==> config.mk <==
export PLATFORM = ihp-sg13g2
export DESIGN_NAME = audio_adc_deserializer
export DESIGN_NICKNAME = d
export VERILOG_FILES = /design/src/rtl/audio_adc_deserializer.sv
export SDC_FILE = /design/constraint.sdc
export NUM_CORES = 1
export LEC_CHECK = 0
export BUFFER_PORTS_ARGS = -buffer_cell sg13g2_buf_4
export CAP_MARGIN = 10
export CORE_ASPECT_RATIO = 0.75
export CORE_MARGIN = 22
export CORE_UTILIZATION = 45
export DETAILED_ROUTE_END_ITERATION = 6
export PLACE_DENSITY = 0.66
export SYNTH_ARGS = -nofsm -noshare
export SYNTH_HDL_FRONTEND = slang
export SYNTH_SLANG_ARGS = --single-unit
==> constraint.sdc <==
create_clock -name iCLK -period 4.2 [get_ports iCLK]
set_clock_uncertainty 0.15 [all_clocks]
set_input_delay 0.63 -clock iCLK [delete_from_list [all_inputs] [get_ports iCLK]]
set_output_delay 0.63 -clock iCLK [all_outputs]
set_load 0.005 [all_outputs]
==> src/rtl/audio_adc_deserializer.sv <==
// WM8731 ADC serial stream to parallel left/right sample pairs.
// Pins are synchronized into iCLK; one pair per LRCK frame, single-entry output.
module audio_adc_deserializer #(
    parameter int DATA_WIDTH = 16,
    parameter bit I2S_MODE   = 1'b1
) (
    input  logic                  iCLK,
    input  logic                  iRST,
    input  logic                  iAUD_BCLK,
    input  logic                  iAUD_ADCLRCK,
    input  logic                  iAUD_ADCDAT,
    output logic [DATA_WIDTH-1:0] oLEFT,
    output logic [DATA_WIDTH-1:0] oRIGHT,
    output logic                  oVALID,
    input  logic                  iREADY,
    output logic                  oOVERRUN,
    output logic                  oFRAME_ERR
);

    localparam int CW = $clog2(DATA_WIDTH + 1);

    typedef enum logic [1:0] {
        WAIT_SYNC,
        DELAY,
        SHIFT,
        HOLD
    } state_t;

    state_t state, state_n;

    logic [2:0] bclk_q;
    logic [2:0] lrck_q;
    logic [1:0] dat_q;

    logic bclk_rise;
    logic lrck_edge;
    logic left_start;
    logic bit_in;

    logic [CW-1:0]         count;
    logic [DATA_WIDTH-2:0] shreg;
    logic [DATA_WIDTH-1:0] shifted;
    logic [DATA_WIDTH-1:0] left_hold;
    logic                  chan;
    logic                  pair_bad;

    logic start;
    logic take_bit;
    logic short_word;
    logic word_done;
    logic new_left;
    logic pair_complete;

    // Pin pipeline is left unreset so history stays true to the pins
    // and a reset cannot fabricate an LRCK edge.
    always_ff @(posedge iCLK) begin
        bclk_q <= {bclk_q[1:0], iAUD_BCLK};
        lrck_q <= {lrck_q[1:0], iAUD_ADCLRCK};
        dat_q  <= {dat_q[0], iAUD_ADCDAT};
    end

    assign bclk_rise  = bclk_q[1] & ~bclk_q[2];
    assign lrck_edge  = lrck_q[1] ^ lrck_q[2];
    assign left_start = lrck_edge && (lrck_q[1] != I2S_MODE);
    assign bit_in     = dat_q[1];
    assign shifted    = {shreg, bit_in};

    always_ff @(posedge iCLK) begin
        if (iRST) begin
            state <= WAIT_SYNC;
        end else begin
            state <= state_n;
        end
    end

    always_comb begin
        state_n = state;
        unique case (state)
            WAIT_SYNC: begin
                if (left_start) begin
                    state_n = (I2S_MODE && !bclk_rise) ? DELAY : SHIFT;
                end
            end
            DELAY, SHIFT, HOLD: begin
                if (lrck_edge) begin
                    state_n = (I2S_MODE && !bclk_rise) ? DELAY : SHIFT;
                end else if (state == DELAY && bclk_rise) begin
                    state_n = SHIFT;
                end else if (word_done) begin
                    state_n = HOLD;
                end
            end
            default: state_n = WAIT_SYNC;
        endcase
    end

    // A bit coinciding with an LRCK edge belongs to the new channel.
    always_comb begin
        start      = (state == WAIT_SYNC) ? left_start : lrck_edge;
        take_bit   = bclk_rise &&
                     ((state == SHIFT && !lrck_edge) || (start && !I2S_MODE));
        short_word = lrck_edge && (state == SHIFT) &&
                     (count < CW'(DATA_WIDTH));
        word_done  = take_bit && !start &&
                     (count == CW'(DATA_WIDTH - 1));
        new_left   = (state == WAIT_SYNC) || chan;
    end

    assign pair_complete = word_done && chan && !pair_bad;

    always_ff @(posedge iCLK) begin
        if (iRST) begin
            count     <= '0;
            shreg     <= '0;
            chan      <= 1'b0;
            left_hold <= '0;
            pair_bad  <= 1'b0;
        end else if (start) begin
            chan  <= !new_left;
            count <= take_bit ? CW'(1) : '0;
            shreg <= take_bit ? (DATA_WIDTH-1)'(bit_in) : '0;
            if (new_left) begin
                pair_bad <= 1'b0;
            end else if (short_word) begin
                pair_bad <= 1'b1;
            end
        end else if (take_bit) begin
            shreg <= shifted[DATA_WIDTH-2:0];
            count <= count + CW'(1);
            if (word_done && !chan) begin
                left_hold <= shifted;
            end
        end
    end

    always_ff @(posedge iCLK) begin
        if (iRST) begin
            oLEFT      <= '0;
            oRIGHT     <= '0;
            oVALID     <= 1'b0;
            oOVERRUN   <= 1'b0;
            oFRAME_ERR <= 1'b0;
        end else begin
            oFRAME_ERR <= short_word;
            if (pair_complete) begin
                oLEFT  <= left_hold;
                oRIGHT <= shifted;
                oVALID <= 1'b1;
                if (oVALID && !iREADY) begin
                    oOVERRUN <= 1'b1;
                end
            end else if (oVALID && iREADY) begin
                oVALID <= 1'b0;
            end
        end
    end

endmodule

==> flow_summary.json <==
{
  "timing.final.crit_share_pct": 47.67,
  "status": "finished, violations left",
  "ant_nets": 0,
  "num_io_pins": 41,
  "antennaDiodeCount": 0,
  "drive_gt1_share_pct": 12.03,
  "cts_root_buf": "buf_4",
  "drv_fanout": 1,
  "io_buffers": 40,
  "cp.arrival_ns": 2.07,
  "clk_pin_slew_ns": 0.03,
  "rows": 27,
  "worstPathMaxFanout": 8,
  "reg2reg_to": "oRIGHT[13]$_SDFFE_PP0P_",
  "drt_first_iter_violations": 99,
  "grt-ovfl-total": 0,
  "synth_area_leaders": "dfrbpq_1, a21oi_1, nand2b_1",
  "cts_max_path_buffers": 2,
  "dp.cells": 477,
  "tns_ns": 0,
  "drv_cap": 0,
  "dp_hpwl_um": 8118,
  "clk_latency_ns": 0.34,
  "grt_usage_pct": 5.645,
  "critPathCaptureType": "flop",
  "hp-class": "reg2reg",
  "grt_pass1_vias": 2825,
  "synth_most_common_cell": "dfrbpq_1",
  "drc_errors": 0,
  "final_nets": 502,
  "ys_seq_elements": 83,
  "max_freq_mhz": 499.4,
  "wl_per_cell_um": 20.69,
  "synth_top_area_share_pct": 62.90,
  "setup_violations": 0,
  "endpoint": "oRIGHT[13]$_SDFFE_PP0P_",
  "htreeDepth": 4,
  "hold_viol": 0,
  "grt_first_pass_wirelength_um": 17030,
  "syn_inst": 347,
  "cp-start-kind": "flop",
  "cts_resized": 0,
  "worst_pin_slew_ns": 0.3608,
  "rrSetupSlack_ns": 2.20,
  "drtPass1Iterations": 4,
  "rsz0062_at_grt": "false",
  "antenna_found_initial": 0,
  "die_y_um": 147.8,
  "syn_area_mm2": 0.006465,
  "wl_metal4_um": 85,
  "slew_headroom_pct": 85.61,
  "powerDensity_mw_per_mm2": 202.7,
  "crit_start": "lrck_q[1]$_DFF_P_",
  "start_util_pct": 45.82,
  "fill_cells": 770,
  "die-area_mm2": 0.02696,
  "route.final.wire_length_um": 10490,
  "seq_area_frac_synth_pct": 62.90,
  "power_leakage_nw": 414.1,
  "yosysUniqueCellTypes": 26,
  "numClockSinks": 83,
  "core_area_mm2": 0.01411,
  "reg2reg_from": "lrck_q[1]$_DFF_P_",
  "wl_metal3_um": 4888,
  "tap_cells": 0,
  "path_class": "reg2reg",
  "finalCriticalPeriod_ns": 2.002,
  "violations": "fanout limit",
  "avgSynthCellArea_um2": 18.63,
  "vias": 2646,
  "viasPerCell": 5.219,
  "ys.flop_type": "dfrbpq_1",
  "finalNonFillerCells": 507,
  "cts_tree": "built",
  "grt_max_degree": 17,
  "place.gp.congestion": 0.5085,
  "syn_to_final_growth_pct": 24.92,
  "synth_top_cell_by_area": "dfrbpq_1",
  "ys_warn_count": 1,
  "report.final.slew_viol_count": 0,
  "hp-start": "bclk_q[0]$_DFF_P_",
  "cts_hold_buf": 0,
  "wl_metal2_um": 5516,
  "yosys-top-cells-count": "dfrbpq_1, a21oi_1, nand2_1, nand2b_1, nor2_1",
  "cts_buffers": 17,
  "max-vdd-ir-drop_mv": 3.434,
  "cts_setup_buffers": 0,
  "reg2reg_depth": 9,
  "die_x_um": 182.4,
  "crit_required_ns": 4.27
}
[worst min-delay path by stage]
stage,endpoint,cells after the start
2_1_floorplan,bclk_q[1]$_DFF_P_,0
3_3_place_gp,dat_q[1]$_DFF_P_,0
3_5_place_dp,bclk_q[1]$_DFF_P_,0
4_1_cts,bclk_q[1]$_DFF_P_,0
5_1_grt,bclk_q[1]$_DFF_P_,0
6_report,bclk_q[1]$_DFF_P_,0
[per-stage QoR]
step           setup WS [ns]  util [%]  area [um^2]  total power (W)  hold slack, ns
6_report               2.198     57.24         8076         0.001637         0.04461
5_1_grt                2.025     57.24         8076         0.001684         0.04834
4_1_cts                2.188     57.24         8076         0.001650         0.04658
3_5_place_dp           2.215     53.96         7613         0.001141         0.03658
3_3_place_gp           2.280     53.96         7613         0.001140         0.03403
2_1_floorplan          2.818         -         7060         0.001127         0.03358
[where the power goes]
part	internal, W	switching [W]	total (W)
Combinational	0.0000134	0.0000339	0.0000473
Sequential	0.00108	0.00000631	0.00108
Clock	0.000297	0.000209	0.000506
Total	0.00139	0.000249	0.00164
[cells by family (layout without fill, tap and decap cells)]
family / count (synthesis) / in the layout / synth area share [%]
simple gates: 145 / 145 / 18.97
buf+inv: 26 / 104 / 4.070
other cells: 1 / 83 / 0.1123
xor+xnor: 5 / 5 / 1.123
flops: 83 / 83 / 62.90
compound gates: 87 / 87 / 12.82
[metal layers]
layer	part of all wire (%)	global-route usage [%]
Metal2	53	14.13
Metal3	47	9.068
Metal4	0.81	0
Metal5	0	0
[flip-flops by register name, indices dropped and copies added (netlist names)]
signal      flops
shreg          15
oLEFT          16
dat_q           2
oRIGHT         16
oVALID          1
left_hold      16
count           5
lrck_q          3
bclk_q          3
pair_bad        1
state           2
oOVERRUN        1
oFRAME_ERR      1
chan            1
[layout by cell type (no fill, tap or decap)]
| master | count |
|---|---|
| nor2_1 | 26 |
| and2_1 | 3 |
| nand2b_1 | 51 |
| a21o_1 | 2 |
| or2_1 | 1 |
| nor3_2 | 1 |
| and4_1 | 2 |
| and3_1 | 1 |
| buf_8 | 16 |
| xnor2_1 | 4 |
| a221oi_1 | 1 |
| inv_1 | 19 |
| nor2b_2 | 1 |
| a21oi_1 | 61 |
| xor2_1 | 1 |
| nor4_2 | 2 |
| a22oi_1 | 15 |
| tiehi | 83 |
| nand3_1 | 1 |
| nor2b_1 | 1 |
| nand4_1 | 2 |
| dfrbpq_1 | 83 |
| o21ai_1 | 8 |
| nand2_1 | 53 |
| buf_1 | 28 |
| buf_4 | 41 |
[layout make-up]
type / instances / area (um^2) / area share (%)
sequential: 83 / 4066 / 50.35
clock buffer: 17 / 391.9 / 4.853
clock inverter: 13 / 70.76 / 0.8762
inverter: 6 / 32.66 / 0.4044
timing repair buffer: 68 / 783.8 / 9.706
multi-input combinational: 237 / 2128 / 26.35
tie: 83 / 602.4 / 7.459
[critical path, stage by stage, from the launching register on]
cell and delay (ns):
dfrbpq_1 0.23, xnor2_1 0.18, nand4_1 0.25, nor4_2 0.18, buf_1 0.19, buf_1 0.19
buf_1 0.18, buf_1 0.17, nand2b_1 0.11, a21oi_1 0.06
(Power assumes the default switching activity.)
